$ cat src/rtl/tdc_controller_mc_if.sv
// Result port of the multi-channel TDC controller: one valid/ready stream
// carrying channel index, coarse TOA, coarse TOT and status flags.
interface tdc_controller_mc_if #(
  parameter int NCH   = 4,
  parameter int TOA_W = 6,
  parameter int TOT_W = 6
);
  localparam int CH_W = (NCH > 1) ? $clog2(NCH) : 1;

  logic             out_valid;
  logic             out_ready;
  logic [CH_W-1:0]  out_ch;
  logic [TOA_W-1:0] out_toa;
  logic [TOT_W-1:0] out_tot;
  logic [1:0]       out_flags;

  modport master (
    output out_valid,
    output out_ch,
    output out_toa,
    output out_tot,
    output out_flags,
    input  out_ready
  );

  modport slave (
    input  out_valid,
    input  out_ch,
    input  out_toa,
    input  out_tot,
    input  out_flags,
    output out_ready
  );
endinterface

$ cat src/rtl/tdc_controller_mc.sv
// Multi-channel coarse TDC controller in the clk320 domain. Each channel
// synchronises its discriminator pulse, measures TOA against the frame
// counter and TOT in ticks, buffers one finished hit, and a round-robin
// arbiter serialises the buffered hits onto a single valid/ready port.
module tdc_controller_mc #(
  parameter int NCH      = 4,
  parameter int TOA_W    = 6,
  parameter int TOT_W    = 6,
  parameter int DEAD_CYC = 2,
  parameter int TEST_TOA = 10,
  parameter int TEST_TOT = 20
) (
  input  logic                 clk320,
  input  logic                 reset,
  input  logic                 enable_i,
  input  logic                 test_mode_i,
  input  logic                 auto_reset_i,
  input  logic [NCH-1:0]       polarity_sel_i,
  input  logic [NCH-1:0]       pulse_i,
  output logic [TOA_W-1:0]     frame_cnt_o,
  tdc_controller_mc_if.master  result
);

  localparam int CH_W   = (NCH > 1) ? $clog2(NCH) : 1;
  localparam int DEAD_W = (DEAD_CYC > 1) ? $clog2(DEAD_CYC) : 1;

  localparam logic [TOT_W-1:0]  TOT_MAX    = '1;
  localparam logic [TOA_W-1:0]  FRAME_LAST = '1;
  localparam logic [TOA_W-1:0]  TP_START   = TOA_W'(TEST_TOA);
  localparam logic [TOA_W:0]    TP_LEN     = (TOA_W + 1)'(TEST_TOT);
  localparam logic [DEAD_W-1:0] DEAD_LAST  = DEAD_W'(DEAD_CYC - 1);
  localparam logic [CH_W-1:0]   LAST_CH    = CH_W'(NCH - 1);

  typedef enum logic [1:0] {
    IDLE = 2'd0,
    HIGH = 2'd1,
    DEAD = 2'd2
  } chState_e;

  // Frame counter, test pulse and frame-wrap abort
  logic [TOA_W-1:0] frameCnt_q;
  logic [TOA_W-1:0] tpOffset;
  logic             testPulse;
  logic             wrapAbort;

  // Input path
  logic [NCH-1:0] actRaw;
  logic [NCH-1:0] sync1_q, sync2_q, sync3_q;
  logic [NCH-1:0] rise, fall;

  // Channel measurement state
  chState_e                   state_q [NCH];
  chState_e                   state_d [NCH];
  logic [NCH-1:0][TOA_W-1:0]  toa_q, toa_d;
  logic [NCH-1:0][TOT_W-1:0]  tot_q, tot_d;
  logic [NCH-1:0]             sat_q, sat_d;
  logic [NCH-1:0][DEAD_W-1:0] deadCnt_q, deadCnt_d;
  logic [NCH-1:0]             commit;

  // Per-channel hold registers and sticky overflow
  logic [NCH-1:0]             holdFull_q, holdFull_d;
  logic [NCH-1:0][TOA_W-1:0]  holdToa_q, holdToa_d;
  logic [NCH-1:0][TOT_W-1:0]  holdTot_q, holdTot_d;
  logic [NCH-1:0]             holdSat_q, holdSat_d;
  logic [NCH-1:0]             ovf_q, ovf_d;
  logic [NCH-1:0]             dropHit;

  // Arbiter and output register
  logic [CH_W-1:0]  lastGrant_q, lastGrant_d;
  logic [CH_W-1:0]  grantIdx;
  logic             grantFound;
  logic             outLoad;
  logic             doGrant;
  logic [NCH-1:0]   grantVec;
  logic             outValid_q, outValid_d;
  logic [CH_W-1:0]  outCh_q, outCh_d;
  logic [TOA_W-1:0] outToa_q, outToa_d;
  logic [TOT_W-1:0] outTot_q, outTot_d;
  logic [1:0]       outFlags_q, outFlags_d;

  // Free-running frame counter; enable deliberately has no effect on it
  always_ff @(posedge clk320 or posedge reset) begin
    if (reset) frameCnt_q <= '0;
    else       frameCnt_q <= frameCnt_q + 1'b1;
  end

  // Test pulse window measured modulo the frame, plus the auto-reset abort strobe
  always_comb begin
    tpOffset  = frameCnt_q - TP_START;
    testPulse = ({1'b0, tpOffset} < TP_LEN);
    wrapAbort = auto_reset_i && (frameCnt_q == FRAME_LAST);
  end

  // Normalise every channel to active-high and derive edges from the synchronised copy
  always_comb begin
    actRaw = (test_mode_i ? {NCH{testPulse}} : pulse_i) ~^ polarity_sel_i;
    rise   = sync2_q & ~sync3_q;
    fall   = ~sync2_q & sync3_q;
  end

  // Two-flop synchroniser followed by one edge-detect register per channel
  always_ff @(posedge clk320 or posedge reset) begin
    if (reset) begin
      sync1_q <= '0;
      sync2_q <= '0;
      sync3_q <= '0;
    end else begin
      sync1_q <= actRaw;
      sync2_q <= sync1_q;
      sync3_q <= sync2_q;
    end
  end

  // Channel FSM next state: arm on rise, count TOT, commit on fall, then sit out dead time
  always_comb begin
    state_d   = state_q;
    toa_d     = toa_q;
    tot_d     = tot_q;
    sat_d     = sat_q;
    deadCnt_d = deadCnt_q;
    commit    = '0;
    for (int c = 0; c < NCH; c++) begin
      if (wrapAbort) begin
        state_d[c] = IDLE;
      end else begin
        case (state_q[c])
          IDLE: begin
            if (enable_i && rise[c]) begin
              state_d[c] = HIGH;
              toa_d[c]   = frameCnt_q;
              tot_d[c]   = TOT_W'(1);
              sat_d[c]   = 1'b0;
            end
          end
          HIGH: begin
            if (fall[c]) begin
              state_d[c]   = DEAD;
              commit[c]    = 1'b1;
              deadCnt_d[c] = '0;
            end else begin
              if (tot_q[c] != TOT_MAX) tot_d[c] = tot_q[c] + 1'b1;
              if (tot_q[c] >= TOT_MAX - 1'b1) sat_d[c] = 1'b1;
            end
          end
          DEAD: begin
            if (deadCnt_q[c] == DEAD_LAST) state_d[c] = IDLE;
            else                           deadCnt_d[c] = deadCnt_q[c] + 1'b1;
          end
          default: state_d[c] = IDLE;
        endcase
      end
    end
  end

  // Channel FSM registers
  always_ff @(posedge clk320 or posedge reset) begin
    if (reset) begin
      for (int c = 0; c < NCH; c++) state_q[c] <= IDLE;
      toa_q     <= '0;
      tot_q     <= '0;
      sat_q     <= '0;
      deadCnt_q <= '0;
    end else begin
      state_q   <= state_d;
      toa_q     <= toa_d;
      tot_q     <= tot_d;
      sat_q     <= sat_d;
      deadCnt_q <= deadCnt_d;
    end
  end

  // Round-robin search for the first full hold strictly after the last grant
  always_comb begin
    grantFound = 1'b0;
    grantIdx   = '0;
    for (int k = 1; k <= NCH; k++) begin
      if (!grantFound && holdFull_q[(int'(lastGrant_q) + k) % NCH]) begin
        grantFound = 1'b1;
        grantIdx   = CH_W'((int'(lastGrant_q) + k) % NCH);
      end
    end
    outLoad  = !outValid_q || result.out_ready;
    doGrant  = outLoad && grantFound;
    grantVec = NCH'(doGrant) << grantIdx;
  end

  // Hold update: a grant frees the slot in time for a same-cycle commit; otherwise a full slot drops the hit
  always_comb begin
    holdFull_d = holdFull_q;
    holdToa_d  = holdToa_q;
    holdTot_d  = holdTot_q;
    holdSat_d  = holdSat_q;
    ovf_d      = ovf_q;
    dropHit    = '0;
    for (int c = 0; c < NCH; c++) begin
      if (grantVec[c]) begin
        holdFull_d[c] = 1'b0;
        ovf_d[c]      = 1'b0;
      end
      if (commit[c]) begin
        if (holdFull_q[c] && !grantVec[c]) begin
          dropHit[c] = 1'b1;
          ovf_d[c]   = 1'b1;
        end else begin
          holdFull_d[c] = 1'b1;
          holdToa_d[c]  = toa_q[c];
          holdTot_d[c]  = tot_q[c];
          holdSat_d[c]  = sat_q[c];
        end
      end
    end
  end

  // Hold registers and sticky overflow bits
  always_ff @(posedge clk320 or posedge reset) begin
    if (reset) begin
      holdFull_q <= '0;
      holdToa_q  <= '0;
      holdTot_q  <= '0;
      holdSat_q  <= '0;
      ovf_q      <= '0;
    end else begin
      holdFull_q <= holdFull_d;
      holdToa_q  <= holdToa_d;
      holdTot_q  <= holdTot_d;
      holdSat_q  <= holdSat_d;
      ovf_q      <= ovf_d;
    end
  end

  // Output register reloads on empty or on a same-cycle transfer, and otherwise holds steady
  always_comb begin
    outValid_d  = outValid_q;
    outCh_d     = outCh_q;
    outToa_d    = outToa_q;
    outTot_d    = outTot_q;
    outFlags_d  = outFlags_q;
    lastGrant_d = lastGrant_q;
    if (doGrant) begin
      outValid_d  = 1'b1;
      outCh_d     = grantIdx;
      outToa_d    = holdToa_q[grantIdx];
      outTot_d    = holdTot_q[grantIdx];
      outFlags_d  = {ovf_q[grantIdx] | dropHit[grantIdx], holdSat_q[grantIdx]};
      lastGrant_d = grantIdx;
    end else if (outValid_q && result.out_ready) begin
      outValid_d = 1'b0;
    end
  end

  // Output and arbiter pointer registers; the pointer restarts so channel 0 is served first
  always_ff @(posedge clk320 or posedge reset) begin
    if (reset) begin
      outValid_q  <= 1'b0;
      outCh_q     <= '0;
      outToa_q    <= '0;
      outTot_q    <= '0;
      outFlags_q  <= '0;
      lastGrant_q <= LAST_CH;
    end else begin
      outValid_q  <= outValid_d;
      outCh_q     <= outCh_d;
      outToa_q    <= outToa_d;
      outTot_q    <= outTot_d;
      outFlags_q  <= outFlags_d;
      lastGrant_q <= lastGrant_d;
    end
  end

  assign frame_cnt_o      = frameCnt_q;
  assign result.out_valid = outValid_q;
  assign result.out_ch    = outCh_q;
  assign result.out_toa   = outToa_q;
  assign result.out_tot   = outTot_q;
  assign result.out_flags = outFlags_q;

endmodule

$ cat src/flat_wrapper.sv
// flat-port wrapper written by rule: the top's interface ports become plain ports
module tdc_controller_mc_flat 
#(
  parameter int NCH      = 4,
  parameter int TOA_W    = 6,
  parameter int TOT_W    = 6,
  parameter int DEAD_CYC = 2,
  parameter int TEST_TOA = 10,
  parameter int TEST_TOT = 20
)
  (clk320, reset, enable_i, test_mode_i, auto_reset_i, polarity_sel_i, pulse_i, frame_cnt_o, result_out_valid, result_out_ch, result_out_toa, result_out_tot, result_out_flags, result_out_ready);
  tdc_controller_mc_if #(.NCH(NCH), .TOA_W(TOA_W), .TOT_W(TOT_W)) result_i ();
  input  logic clk320;
  input  logic reset;
  input  logic enable_i;
  input  logic test_mode_i;
  input  logic auto_reset_i;
  input  logic [NCH-1:0] polarity_sel_i;
  input  logic [NCH-1:0] pulse_i;
  output logic [TOA_W-1:0] frame_cnt_o;
  output wire logic [$bits(result_i.out_valid)-1:0] result_out_valid;
  output wire logic [$bits(result_i.out_ch)-1:0] result_out_ch;
  output wire logic [$bits(result_i.out_toa)-1:0] result_out_toa;
  output wire logic [$bits(result_i.out_tot)-1:0] result_out_tot;
  output wire logic [$bits(result_i.out_flags)-1:0] result_out_flags;
  input wire logic [$bits(result_i.out_ready)-1:0] result_out_ready;
  assign result_out_valid = result_i.out_valid;
  assign result_out_ch = result_i.out_ch;
  assign result_out_toa = result_i.out_toa;
  assign result_out_tot = result_i.out_tot;
  assign result_out_flags = result_i.out_flags;
  assign result_i.out_ready = result_out_ready;
  tdc_controller_mc #(.NCH(NCH), .TOA_W(TOA_W), .TOT_W(TOT_W), .DEAD_CYC(DEAD_CYC), .TEST_TOA(TEST_TOA), .TEST_TOT(TEST_TOT)) u_core (.clk320(clk320), .reset(reset), .enable_i(enable_i), .test_mode_i(test_mode_i), .auto_reset_i(auto_reset_i), .polarity_sel_i(polarity_sel_i), .pulse_i(pulse_i), .frame_cnt_o(frame_cnt_o), .result(result_i));
endmodule
$ cat config.mk
export PLATFORM = asap7
export DESIGN_NAME = tdc_controller_mc_flat
export DESIGN_NICKNAME = d
export VERILOG_FILES = /design/src/rtl/tdc_controller_mc_if.sv /design/src/rtl/tdc_controller_mc.sv /design/src/flat_wrapper.sv
export SDC_FILE = /design/constraint.sdc
export NUM_CORES = 1
export LEC_CHECK = 0
export BUFFER_PORTS_ARGS = -buffer_cell BUFx2_ASAP7_75t_R
export CORE_ASPECT_RATIO = 1.25
export CORE_MARGIN = 1.5
export CORE_UTILIZATION = 35
export CORNER = BC
export DETAILED_ROUTE_END_ITERATION = 6
export PLACE_DENSITY = 0.61
export SLEW_MARGIN = 20
export SYNTH_ARGS = -nofsm -noshare
export SYNTH_HDL_FRONTEND = slang
export SYNTH_SLANG_ARGS = --single-unit
$ cat constraint.sdc
# times in ps, capacitances in fF
create_clock -name clk320 -period 1300 [get_ports clk320]
set_input_delay 195 -clock clk320 [delete_from_list [all_inputs] [get_ports clk320]]
set_output_delay 195 -clock clk320 [all_outputs]
set_load 1 [all_outputs]
==> results of run 1 <==
how the worst min path moves through the flow:
stage	start	endpoint
2_1_floorplan	u_core.sync1_q[0]	u_core.sync2_q[0]
3_3_place_gp	u_core.sync1_q[1]	u_core.sync2_q[1]
3_5_place_dp	u_core.sync1_q[1]	u_core.sync2_q[1]
4_1_cts	u_core.sync1_q[1]	u_core.sync2_q[1]
5_1_grt	u_core.sync1_q[0]	u_core.sync2_q[0]
6_report	u_core.sync1_q[2]	u_core.sync2_q[2]
sequential cells by signal, summed over array words and instances (netlist names), 4 cells and up:
name,count
u_core.ovf_q,4
u_core.tot_q,24
u_core.holdToa_q,24
u_core.result.out_toa,6
u_core.toa_q,24
u_core.sync2_q,4
u_core.state_q,8
u_core.sat_q,4
u_core.result.out_tot,6
u_core.sync3_q,4
u_core.holdFull_q,4
u_core.deadCnt_q,4
u_core.sync1_q,4
u_core.holdSat_q,4
u_core.frame_cnt_o,6
u_core.holdTot_q,24
placed cells by master, fill, tap and decap left out, types with 3 or more instances in the layout:
master	count
DFFASRHQNx1_ASAP7_75t_R	161
TIEHIx1_ASAP7_75t_R	161
INVx1_ASAP7_75t_R	97
OA211x2_ASAP7_75t_R	77
NAND2x1_ASAP7_75t_R	61
AOI21x1_ASAP7_75t_R	60
OA21x2_ASAP7_75t_R	39
BUFx2_ASAP7_75t_R	37
AND3x1_ASAP7_75t_R	22
AND2x2_ASAP7_75t_R	18
NOR2x1_ASAP7_75t_R	18
OAI21x1_ASAP7_75t_R	18
BUFx10_ASAP7_75t_R	16
XNOR2x2_ASAP7_75t_R	14
AO21x1_ASAP7_75t_R	13
OR3x1_ASAP7_75t_R	13
OA31x2_ASAP7_75t_R	11
OR5x1_ASAP7_75t_R	8
AND4x1_ASAP7_75t_R	8
INVx3_ASAP7_75t_R	8
AOI211x1_ASAP7_75t_R	7
OR4x1_ASAP7_75t_R	6
AO221x1_ASAP7_75t_R	6
AO32x1_ASAP7_75t_R	5
AND5x1_ASAP7_75t_R	4
XOR2x2_ASAP7_75t_R	3
OR2x2_ASAP7_75t_R	3
INVx5_ASAP7_75t_R	3
routing by layer:
layer | global-route usage [%] | part of all wire (%)
M6 | 0 | 0
M5 | 1.79 | 1.9
M3 | 11.2 | 50
M4 | 1.52 | 6.5
M2 | 14.1 | 42
M7 | 0 | 0
layout make-up:
| type | instances | share of cell area, % |
|---|---|---|
| multi-input combinational | 431 | 36.4 |
| clock inverter | 12 | 0.747 |
| sequential | 161 | 46.0 |
| tie | 161 | 5.31 |
| tap | 150 | 3.30 |
| inverter | 98 | 3.25 |
| clock buffer | 20 | 2.94 |
| timing repair buffer | 38 | 2.11 |
power breakdown:
part	total [mW]	switching, mW	internal, mW	leakage [nW]
clock	0.164	0.0748	0.0892	4.42
combinational	0.350	0.178	0.171	39.6
sequential	0.377	0.0829	0.294	19.3
total	0.891	0.336	0.555	63.3
through the flow:
| stage | instances | util, % | worst slack [ps] | total power [mW] |
|---|---|---|---|---|
| after floorplan | 895 | - | 686 | 0.698 |
| after global placement | 1039 | 38.6 | 894 | 0.727 |
| after detailed placement | 1039 | 38.6 | 891 | 0.731 |
| after CTS | 1071 | 40.1 | 901 | 0.894 |
| after global routing | 1071 | 40.1 | 881 | 0.922 |
| final | 1071 | 40.1 | 898 | 0.891 |
cells by family after synthesis:
logic type                count (synthesis)
AOI/OAI and AO/OA                       239
DFF                                     161
xor gates and xnor gates                 19
and+or+nand+nor                         173
other                                     1
buffers and inverters                   142
critical path: stages, from the launching register on:
cell	delay, ps
DFFASRHQNx1_ASAP7_75t_R	85
INVx1_ASAP7_75t_R	28
AOI211x1_ASAP7_75t_R	24
AO221x1_ASAP7_75t_R	93
OA211x2_ASAP7_75t_R	81
OAI21x1_ASAP7_75t_R	55
AOI21x1_ASAP7_75t_R	13
==> results summary, run 1 <==
In the final design database the tool counted 922 nets. The number of cells traversed by the worst register-to-register path is 6. The most used flip-flop cell after synthesis is DFFASRHQNx1_ASAP7_75t_R. Measured along the x axis, the die boundary spans 19.4 um. The clock root buffer is BUFx4_ASAP7_75t_R. The share of the synthesized netlist area taken by xor and xnor gates came out at 2.62%. The worst setup path is captured at a register. The clock insertion delay at the later pin of the skew report came out at 64 ps. The synthesized design spends more area on one cell type than any other, namely DFFASRHQNx1_ASAP7_75t_R. The routed length on M4 is 140 um. Data on the critical path arrives at its endpoint at 456 ps. The pin count of the biggest net entering global routing came out at 61. After clock tree synthesis, the clock-pin slew on the worst setup and hold paths is 13 ps. The register bit total from synthesis came out at 161. The M2 layer wirelength in the final routing came out at 893 um. The simple-gate area share of the yosys netlist came out at 13.9%. TritonCTS built the clock tree. The min-delay analysis places its worst path in the category reg2reg. The top-area cell type share of the netlist area came out at 52.0%.

The number of pins with negative max-slew slack in the final report is 0. The transition time at the pin with the least slew margin came out at 186 ps. The post-detailed-route count of antenna-violating nets is 0. After Yosys synthesis, full adders, half adders and majority gates account for 0% of the synthesized area. The power per standard cell area is 6710 mW/mm2.

The hold violation total from the final report came out at 0. The flop-to-flop setup slack is 898 ps. The time the final worst path needs with I/O delays and setup is 402 ps. The post-synth design cell area is 117 um2. The capturing instance or port of the critical path is u_core.holdTot_q[11]. The total I/O pin count is 37. Wires add up to 2150 um. The detailed-route DRC error count came out at 0. The first detailed-routing pass took 3 iterations. Dividing the detail-routed wire length by the instance count gives 2.01 um.

The layout-stage area growth over the synthesis result is 13.1%. At the worst endpoint, the required time is 1354 ps. The maximum achievable frequency is 2490 MHz. The number of H-tree branching levels is 4. The number of endpoints failing setup at the final stage is 0.

The fraction of the yosys area taken by sequential cells is 52.0%. The number of clock sinks is 161. The routed layout has 7212 vias.

The number of buffers inserted during clock tree synthesis is 17. The standard-cell row count is 75. The post-route fraction of the period consumed by the critical path is 30.9%.

The floorplan step defined a core boundary enclosing 331 um2. The area of all sequential standard cells came out at 61.0 um2. The M3 wirelength from detailed routing came out at 1080 um. The antenna diode count came out at 0. DFFASRHQNx1_ASAP7_75t_R is the most common cell in the netlist. The most critical setup path has its startpoint at u_core.holdFull_q[3]. The largest family of logic cells by synthesized area is compound AO/OA/AOI/OAI gates. The initial standard-cell utilization of the core came out at 35.4%. The cell count after synthesis came out at 735. Buffers inserted to repair hold after CTS numbered 0. Dividing the detail-routed via count by the number of cells gives 6.73. The first global-routing pass estimated 3340 um of wire. Setup repair after global routing left no endpoint under its margin. The critical path in this run is classified as reg2reg. The largest voltage drop on the vdd net came out at 2.78 mV. The number of different library cells used by synthesis comes to 40. For this run, the number of Yosys warnings is 1. The analysis attributes to cell leakage a power of 63.3 nW. With fillers left out, the area of the finished cells amounts to 133 um2. Max-cap violations in this run came to 0. The port buffer count came out at 36. The overall track demand over capacity in global routing is 5.81%. The worst clock skew on the final layout is 3.90 ps.

The run finished with clean final reports. The share of final-layout standard cells stronger than drive strength 1 came out at 26.6%. The headroom to the max-slew limit came out at 41.8%.

Counting the fill cells in the layout gives 1621. The total half-perimeter wirelength after legalization and detailed placement came out at 1610 um. The worst hold slack came out at 28.9 ps. By area the synthesized netlist is led by DFFASRHQNx1_ASAP7_75t_R, OA211x2_ASAP7_75t_R, AOI21x1_ASAP7_75t_R.

Summing all multi-input logic gate instances after layout gives 48.2 um2. The worst register-to-register path begins at u_core.holdFull_q[3]. The setup TNS after final layout is 0 ps.

The mean instance size in the synthesized netlist is 0.160 um2. The post-synthesis compound-gate area fraction is 24.6%. The detailed router finished its first iteration with 152 violations.

Summed over all layers, the global routing overflow is 0. By count the netlist is led by DFFASRHQNx1_ASAP7_75t_R, INVx1_ASAP7_75t_R, OA211x2_ASAP7_75t_R. The async set-or-reset flop fraction in the synthesized netlist came out at 100%. The congestion estimate from routability-driven global placement came to 0.549. Post-CTS repair changed the size of 0 cells. Of all nets on the critical path, the largest fanout is 33.

In this run the critical register-to-register path is captured at u_core.holdTot_q[11]. The cell area after placement is 128 um2. The type of origin of the critical path is a register.

The hold path depth came out at 1. The post-CTS setup repair buffer count came out at 0. In this run the vertical extent of the chip is 23.5 um. The via count of the first global-routing pass is 6192. The longest clock path from root to sink contains 2 buffers. The area enclosed by the die boundary is 455 um2.
Note: power is estimated with default switching activity, not from simulation.
==> run 2, diff against run 1 <==
--- a/config.mk
+++ b/config.mk
@@ -5,13 +5,14 @@
 export SDC_FILE = /design/constraint.sdc
 export NUM_CORES = 1
 export LEC_CHECK = 0
+export ABC_AREA = 1
 export BUFFER_PORTS_ARGS = -buffer_cell BUFx2_ASAP7_75t_R
 export CORE_ASPECT_RATIO = 1.25
 export CORE_MARGIN = 1.5
 export CORE_UTILIZATION = 35
 export CORNER = BC
 export DETAILED_ROUTE_END_ITERATION = 6
-export PLACE_DENSITY = 0.61
+export PLACE_DENSITY = 0.63
 export SLEW_MARGIN = 20
 export SYNTH_ARGS = -nofsm -noshare
 export SYNTH_HDL_FRONTEND = slang
==> constraint.sdc (replaced) <==
# times in ps, capacitances in fF
create_clock -name clk320 -period 360 [get_ports clk320]
set_input_delay 54 -clock clk320 [delete_from_list [all_inputs] [get_ports clk320]]
set_output_delay 54 -clock clk320 [all_outputs]
set_load 1 [all_outputs]
==> results summary, run 2 <==
The count of maximum capacitance violations came to 0 (unchanged). The maximum clock insertion buffer count was 2 (unchanged). The path class of the tightest hold or removal check is in2reg. The gate count of the mapped netlist came out at 820 (+12%). The startpoint identified for the worst hold timing path is polarity_sel_i[0]. The post-synth design cell area is 119 um2 (+1.1%).

The hold path depth was 2 (+1). The category of the critical setup timing path is reg2reg. The run finished with clean final reports. The worst clock skew on the final layout is 6.53 ps (+2.63 ps). The pin count of the biggest net entering global routing came out at 75 (+23%). Among all flip-flop cells after synthesis, the most frequent one is DFFASRHQNx1_ASAP7_75t_R.

Of all cell types, the one taking the most synthesized area is DFFASRHQNx1_ASAP7_75t_R. The number of pins with negative max-slew slack in the final report came to 0 (unchanged). The post-route fraction of the period consumed by the critical path was 91.8% (+61 points). Compared with the post-synthesis result, the final layout area differs by 15.5%. The worst setup path is captured at a register.

The number of filler instances in the final layout is 1636 (+0.93%). The adder and majority cell fraction of the synthesized area is 0% (unchanged). Setup repair after global routing left no endpoint under its margin. The number of cells traversed by the worst register-to-register path is 13 (+7). The first-pass GRT wire length is 3580 um (+7.0%). The transition time at the pin with the least slew margin came to 158 ps (-28.5 ps). The worst-path maximum fanout came to 22 (-33%).

The share of the synthesized netlist area taken by xor and xnor gates was 1.64% (-0.99 points). The number of vias per cell after detailed routing is 6.36 (-5.5%). The power per standard cell area is 27900 mW/mm2 (+320%).

The final worst slack is 29.4 ps (-869 ps). The clock root buffer is BUFx4_ASAP7_75t_R. The number of distinct library cell variants in the gate-level netlist after synthesis came out at 36 (-10%).

The detailed-route DRC error count came out at 0 (unchanged). The worst hold slack came out at 5.44 ps (-23.5 ps). The total length of routed wires is 2240 um (+4.2%). The number of iterations in the first detailed-routing pass is 3 (unchanged). The total I/O pin count was 37 (unchanged). The headroom to the max-slew limit came out at 50.7% (+8.9 points).

The post-placement worst setup slack is 35.2 ps (-856 ps). The vias after detailed routing came to 7521 (+4.3%). The die span in y came to 23.6 um (+0.46%). The width of the die came out at 19.5 um (+0.45%). The number of design-rule violations left by the first detailed-router iteration is 169 (+11%). The synthesis warning total came out at 1 (unchanged). The data required time at the worst endpoint is 409 ps (-945 ps). The final weighted congestion in routability-driven placement came out at 0.561 (+2.1%). The mean instance size in the synthesized netlist is 0.145 um2 (-9.4%).

The leakage power summed over all cells is 62.4 nW (-1.3%). The top-area cell type share of the netlist area came out at 51.5% (-0.54 points). The number of buffers inserted during clock tree synthesis came out at 17 (unchanged). The antenna diode count is 0 (unchanged). The endpoint identified for the worst register-to-register timing path is u_core.holdTot_q[15].

The number of clock sinks was 161 (unchanged). For hold timing, the worst endpoint is u_core.sync1_q[0]. The setup TNS after final layout came to 0 ps (unchanged). The fraction of the yosys area taken by sequential cells is 51.5% (-0.54 points). The via count of the first global-routing pass came out at 6801 (+9.8%).

The clock transition at the registers of the reported paths is 14 ps (about the same). The port buffer count came out at 36 (unchanged). After synthesis, the largest family of logic cells by area is compound AO/OA/AOI/OAI gates. The clock insertion delay at the later pin of the skew report is 66 ps (+2 ps). Yosys attributes the largest share of cell area to DFFASRHQNx1_ASAP7_75t_R, AO21x1_ASAP7_75t_R, NOR2x1_ASAP7_75t_R. The net total in the final layout came out at 1033 (+12%). The overall track demand over capacity in global routing came to 6.04% (+0.23 points). The largest voltage drop on the vdd net is 15.9 mV (+470%). The cell area after placement is 131 um2 (+2.8%).

In this run the critical register-to-register path is launched from u_core.lastGrant_q[0]. The most common cell in the synthesized netlist is DFFASRHQNx1_ASAP7_75t_R. The initial standard-cell utilization of the core came to 35.7% (+0.26 points). The number of endpoints failing setup at the final stage came out at 0 (unchanged).

TritonCTS built the clock tree. The register bit total from synthesis is 161 (unchanged). The async set-or-reset flop fraction in the synthesized netlist is 100% (unchanged).

The time the final worst path needs with I/O delays and setup came to 331 ps (-71.2 ps). The total half-perimeter wirelength after legalization and detailed placement is 1690 um (+4.5%). The post-detailed-route count of antenna-violating nets is 0 (unchanged). The standard-cell row count is 75 (unchanged). The hold violation total from the final report is 0 (unchanged). The final design instance area without fill came out at 137 um2 (+3.3%).

The area enclosed by the die boundary was 459 um2 (+0.92%). By count the netlist is led by DFFASRHQNx1_ASAP7_75t_R, INVx1_ASAP7_75t_R, AO21x1_ASAP7_75t_R. The post-synthesis compound-gate area fraction was 20.1% (-4.5 points). The flop-to-flop setup slack was 29 ps (-869 ps). The share of final-layout standard cells stronger than drive strength 1 came out at 18.6% (-8.0 points). The maximum achievable frequency is 3020 MHz (+22%).

The library cells used most frequently in the layout, excluding fill and tap cells, are DFFASRHQNx1_ASAP7_75t_R, TIEHIx1_ASAP7_75t_R, INVx1_ASAP7_75t_R, AO21x1_ASAP7_75t_R, NOR2x1_ASAP7_75t_R. The simple-gate area share of the yosys netlist came out at 19.1% (+5.2 points). The post-detailed-route wirelength per cell was 1.90 um (-5.6%). The total core area is 332 um2 (+0.33%). The type of origin of the critical path is a register.

The global-route congestion overflow total is 0 (unchanged). The data arrival time of the worst path came to 380 ps (-76 ps). The number of H-tree branching levels came to 4 (unchanged).
## run 2: cell count changes after synthesis, moves of 8 or more
cell,change
BUFx3_ASAP7_75t_R,-8
AOI21x1_ASAP7_75t_R,-29
NAND2x2_ASAP7_75t_R,+12
NOR2x1_ASAP7_75t_R,+82
AO21x1_ASAP7_75t_R,+93
OA31x2_ASAP7_75t_R,-11
XOR2x2_ASAP7_75t_R,+8
OA211x2_ASAP7_75t_R,-75
XNOR2x2_ASAP7_75t_R,-14
INVx1_ASAP7_75t_R,+39
OA21x2_ASAP7_75t_R,+21
BUFx2_ASAP7_75t_R,-8
OR3x1_ASAP7_75t_R,-8
## run 2: per-layer routing
metal	share of wire [%]	vias to the layer above	global-route usage (%)	wire length, um
M1	-	2872	-	-
M2	42	4327	14.3	935
M3	50	303	12.1	1130
M4	6.4	19	1.61	144
M5	1.5	0	1.54	33
M6	0	0	0	0
M7	0	-	0	0
## run 2: power breakdown
part / total [mW] / internal [mW] / switching (mW)
Combinational: 1.94 / 0.836 / 1.11
Clock: 0.662 / 0.389 / 0.272
Sequential: 1.22 / 1.02 / 0.201
Total: 3.83 / 2.25 / 1.58
## run 2: worst max path at each step
stage,start,to,slack (ps),cells after the start
after floorplan,u_core.lastGrant_q[0],u_core.holdTot_q[4],74,15
after global placement,u_core.lastGrant_q[0],u_core.holdTot_q[16],40,13
after detailed placement,u_core.lastGrant_q[0],u_core.holdTot_q[17],35,13
after CTS,u_core.lastGrant_q[0],u_core.holdTot_q[17],33,13
after global routing,u_core.lastGrant_q[0],u_core.holdTot_q[15],12,13
final,u_core.lastGrant_q[0],u_core.holdTot_q[15],29,13
## run 2: cell families after synthesis
| family | Yosys count |
|---|---|
| flip-flops | 161 |
| other | 1 |
| XOR/XNOR | 12 |
| buffers and inverters | 173 |
| AO/OA/AOI/OAI | 235 |
| AND/OR/NAND/NOR | 238 |
## run 2: final cells by class
class                      instances  area (um2)  area share (%)
clock inverter                     8       0.744           0.543
tap                              150        4.37            3.19
tie                              161        7.04            5.14
sequential                       161        61.0            44.5
timing repair buffer              47        3.98            2.90
clock buffer                      24        4.83            3.52
multi-input combinational        485        48.4            35.3
inverter                         146        6.66            4.86
## run 2: timing repair
action | in CTS | in global routing
gates resized for setup | 0 | 0
hold buffers | 1 | 0
setup buffers | 0 | 0
endpoints found under the hold margin | 1 | 0
## run 2: metrics by stage
stage | util, % | power, mW | cells
2_1_floorplan | - | 2.95 | 980
3_3_place_gp | 39.5 | 3.17 | 1149
3_5_place_dp | 39.5 | 3.19 | 1149
4_1_cts | 41.2 | 3.84 | 1182
5_1_grt | 41.2 | 3.97 | 1182
6_report | 41.2 | 3.83 | 1182
## run 2: critical path: stages (launching register included)
cell,delay (ps)
DFFASRHQNx1_ASAP7_75t_R,39
BUFx3_ASAP7_75t_R,26
INVx8_ASAP7_75t_R,14
NAND2x1_ASAP7_75t_R,13
NAND2x2_ASAP7_75t_R,12
NOR2x2_ASAP7_75t_R,13
INVx1_ASAP7_75t_R,13
OAI22x1_ASAP7_75t_R,23
AOI21x1_ASAP7_75t_R,47
NAND2x2_ASAP7_75t_R,15
NAND2x2_ASAP7_75t_R,21
NAND2x2_ASAP7_75t_R,33
NAND2x1_ASAP7_75t_R,16
OA21x2_ASAP7_75t_R,17
==> run 3, diff against run 2 <==
--- a/config.mk
+++ b/config.mk
@@ -7,7 +7,7 @@
 export LEC_CHECK = 0
 export ABC_AREA = 1
 export BUFFER_PORTS_ARGS = -buffer_cell BUFx2_ASAP7_75t_R
-export CORE_ASPECT_RATIO = 1.25
+export CORE_ASPECT_RATIO = 0.75
 export CORE_MARGIN = 1.5
 export CORE_UTILIZATION = 35
 export CORNER = BC
==> results summary, run 3 (synthesis gave the netlist of run 2 again) <==
The number of vias per cell after detailed routing came out at 6.73 (+5.8%). The routed length on M4 is 249 um (+73%). The pin count of the biggest net entering global routing is 84 (+12%).

The maximum achievable frequency is 3140 MHz (+3.7%). The via count of the first global-routing pass is 6549 (-3.7%). The final worst slack is 41.1 ps (+11.8 ps). The number of clock sinks came to 161 (unchanged). The flop-to-flop setup slack came to 41 ps (+12 ps).

The most critical setup path has its startpoint at u_core.lastGrant_q[0]. The final weighted congestion in routability-driven placement is 0.561 (about the same). The layout-stage area growth over the synthesis result is 14.0%. The clock insertion delay at the later pin of the skew report is 63 ps (-4 ps). The largest voltage drop on the vdd net was 16.4 mV (+3.5%). The count of hold buffers inserted by post-cts repair came out at 1 (unchanged). The overall track demand over capacity in global routing came to 6.24% (+0.20 points). The worst setup path is captured at a register. The final cell utilization of the core was 40.7% (-0.54 points). The net total in the final layout is 1033 (unchanged). The data required time at the worst endpoint came out at 408 ps (about the same). The detailed-route DRC error count came out at 0 (unchanged). The number of cells traversed by the worst register-to-register path came out at 12 (-1). The number of endpoints failing setup at the final stage came to 0 (unchanged). The standard-cell row count is 58 (-23%). The total half-perimeter wirelength after legalization and detailed placement came to 1740 um (+3.0%).

The leakage power summed over all cells was 61.5 nW (-1.5%). The initial standard-cell utilization of the core came out at 35.7% (about the same). The total I/O pin count is 37 (unchanged). The category of the critical setup timing path is reg2reg. The M3 wirelength from detailed routing was 998 um (-12%).

The hold violation total from the final report is 0 (unchanged). The worst clock skew on the final layout came out at 4.19 ps (-2.33 ps). The clock transition at the registers of the reported paths was 13 ps (about the same). The total of cells resized after clock tree synthesis came out at 0 (unchanged).

The total core area is 332 um2 (about the same). The headroom to the max-slew limit came out at 30.6% (-20 points). The area enclosed by the die boundary was 459 um2 (about the same). The number of design-rule violations left by the first detailed-router iteration is 222 (+31%). In the layout the commonest cells are DFFASRHQNx1_ASAP7_75t_R, TIEHIx1_ASAP7_75t_R, INVx1_ASAP7_75t_R, AO21x1_ASAP7_75t_R, NOR2x1_ASAP7_75t_R. The post-CTS setup repair buffer count is 0 (unchanged).

The post-placement cell count came out at 1115 (-3.0%). The port buffer count was 36 (unchanged). The first-pass GRT wire length came out at 3640 um (+1.7%).

The antenna diode count came out at 0 (unchanged). The number of buffers inserted during clock tree synthesis came out at 17 (unchanged). The filler-free cell count of the finished design came to 1147 (-3.0%). The M2 layer wirelength in the final routing was 1070 um (+14%). The post-detailed-route count of antenna-violating nets is 0 (unchanged).

The worst-path maximum fanout came out at 26 (+18%). The post-detailed-route wirelength per cell is 2.05 um (+8.0%). Setup repair after global routing left no endpoint under its margin. The clock root buffer is BUFx4_ASAP7_75t_R. The number of iterations in the first detailed-routing pass is 4 (+1). The post-placement worst setup slack came out at 51.1 ps (+15.8 ps).

The vias after detailed routing is 7725 (+2.7%). The number of pins with negative max-slew slack in the final report was 0 (unchanged). The width of the die is 24.3 um (+25%). The run finished with clean final reports.

TritonCTS built the clock tree. The setup TNS after final layout was 0 ps (unchanged). The number of H-tree branching levels came out at 4 (unchanged). The power per standard cell area is 28000 mW/mm2 (+0.20%). The post-route fraction of the period consumed by the critical path came out at 88.6% (-3.3 points). The endpoint of the worst-slack reg-to-reg timing path is u_core.holdTot_q[0].

In this run the critical register-to-register path is launched from u_core.lastGrant_q[0]. The transition time at the pin with the least slew margin is 222 ps (+64.3 ps). The time the final worst path needs with I/O delays and setup came to 319 ps (-11.8 ps). The kind of path behind the tightest hold check is in2async.

The worst setup path is launched from a register. The die span in y came out at 18.9 um (-20%). The count of maximum capacitance violations is 0 (unchanged). The maximum clock insertion buffer count came to 2 (unchanged). The share of final-layout standard cells stronger than drive strength 1 is 18.5% (-0.079 points). The data arrival time of the worst path came out at 367 ps (-13 ps).

The total length of routed wires is 2350 um (+4.8%). The global-route congestion overflow total is 0 (unchanged).
[run 3: per-stage QoR]
step	hold slack (ps)	total power, mW	cell area, um2
2_1_floorplan	30.8	2.95	126
3_3_place_gp	30.9	3.17	130
3_5_place_dp	31.1	3.18	130
4_1_cts	4.14	3.80	135
5_1_grt	2.17	3.92	135
6_report	3.68	3.78	135
[run 3: where the power goes]
group | internal [mW] | total [mW] | switching (mW)
Combinational | 0.831 | 1.94 | 1.11
Clock | 0.354 | 0.615 | 0.261
Sequential | 1.02 | 1.23 | 0.209
[run 3: cell type report]
| type | count | area (um2) |
|---|---|---|
| Tap cell | 116 | 3.38 |
| Fill cell | 1613 | 197 |
| Timing Repair Buffer | 47 | 3.63 |
| Sequential cell | 161 | 61.0 |
| Tie cell | 161 | 7.04 |
| Multi-Input combinational cell | 485 | 48.4 |
| Clock buffer | 24 | 4.51 |
| Clock inverter | 7 | 0.569 |
| Inverter | 146 | 6.66 |
[run 3: how the worst max path moves through the flow]
stage                     depth (start not counted)                    to
after floorplan                                  15   u_core.holdTot_q[4]
after global placement                           11  u_core.holdTot_q[12]
after detailed placement                         12   u_core.holdTot_q[0]
after CTS                                        12   u_core.holdTot_q[4]
after global routing                             13  u_core.holdTot_q[17]
final                                            12   u_core.holdTot_q[0]
[run 3: layer usage]
| metal | track usage, % | share of wire [%] | vias to the layer above |
|---|---|---|---|
| M1 | - | - | 2870 |
| M2 | 17.3 | 45 | 4385 |
| M3 | 10.4 | 43 | 437 |
| M4 | 2.11 | 11 | 33 |
| M5 | 1.13 | 1.3 | 0 |
| M6 | 0 | 0 | 0 |
| M7 | 0 | 0 | - |
[run 3: worst max-delay path, stage by stage, from the launching register on]
cell	delay [ps]
DFFASRHQNx1_ASAP7_75t_R	39
BUFx3_ASAP7_75t_R	26
INVx8_ASAP7_75t_R	13
NAND2x1_ASAP7_75t_R	19
NAND2x2_ASAP7_75t_R	9
NOR2x2_ASAP7_75t_R	12
INVx1_ASAP7_75t_R	13
OAI22x1_ASAP7_75t_R	24
NOR3x1_ASAP7_75t_R	36
AOI21x1_ASAP7_75t_R	20
INVx2_ASAP7_75t_R	11
NAND2x2_ASAP7_75t_R	39
OA21x2_ASAP7_75t_R	27
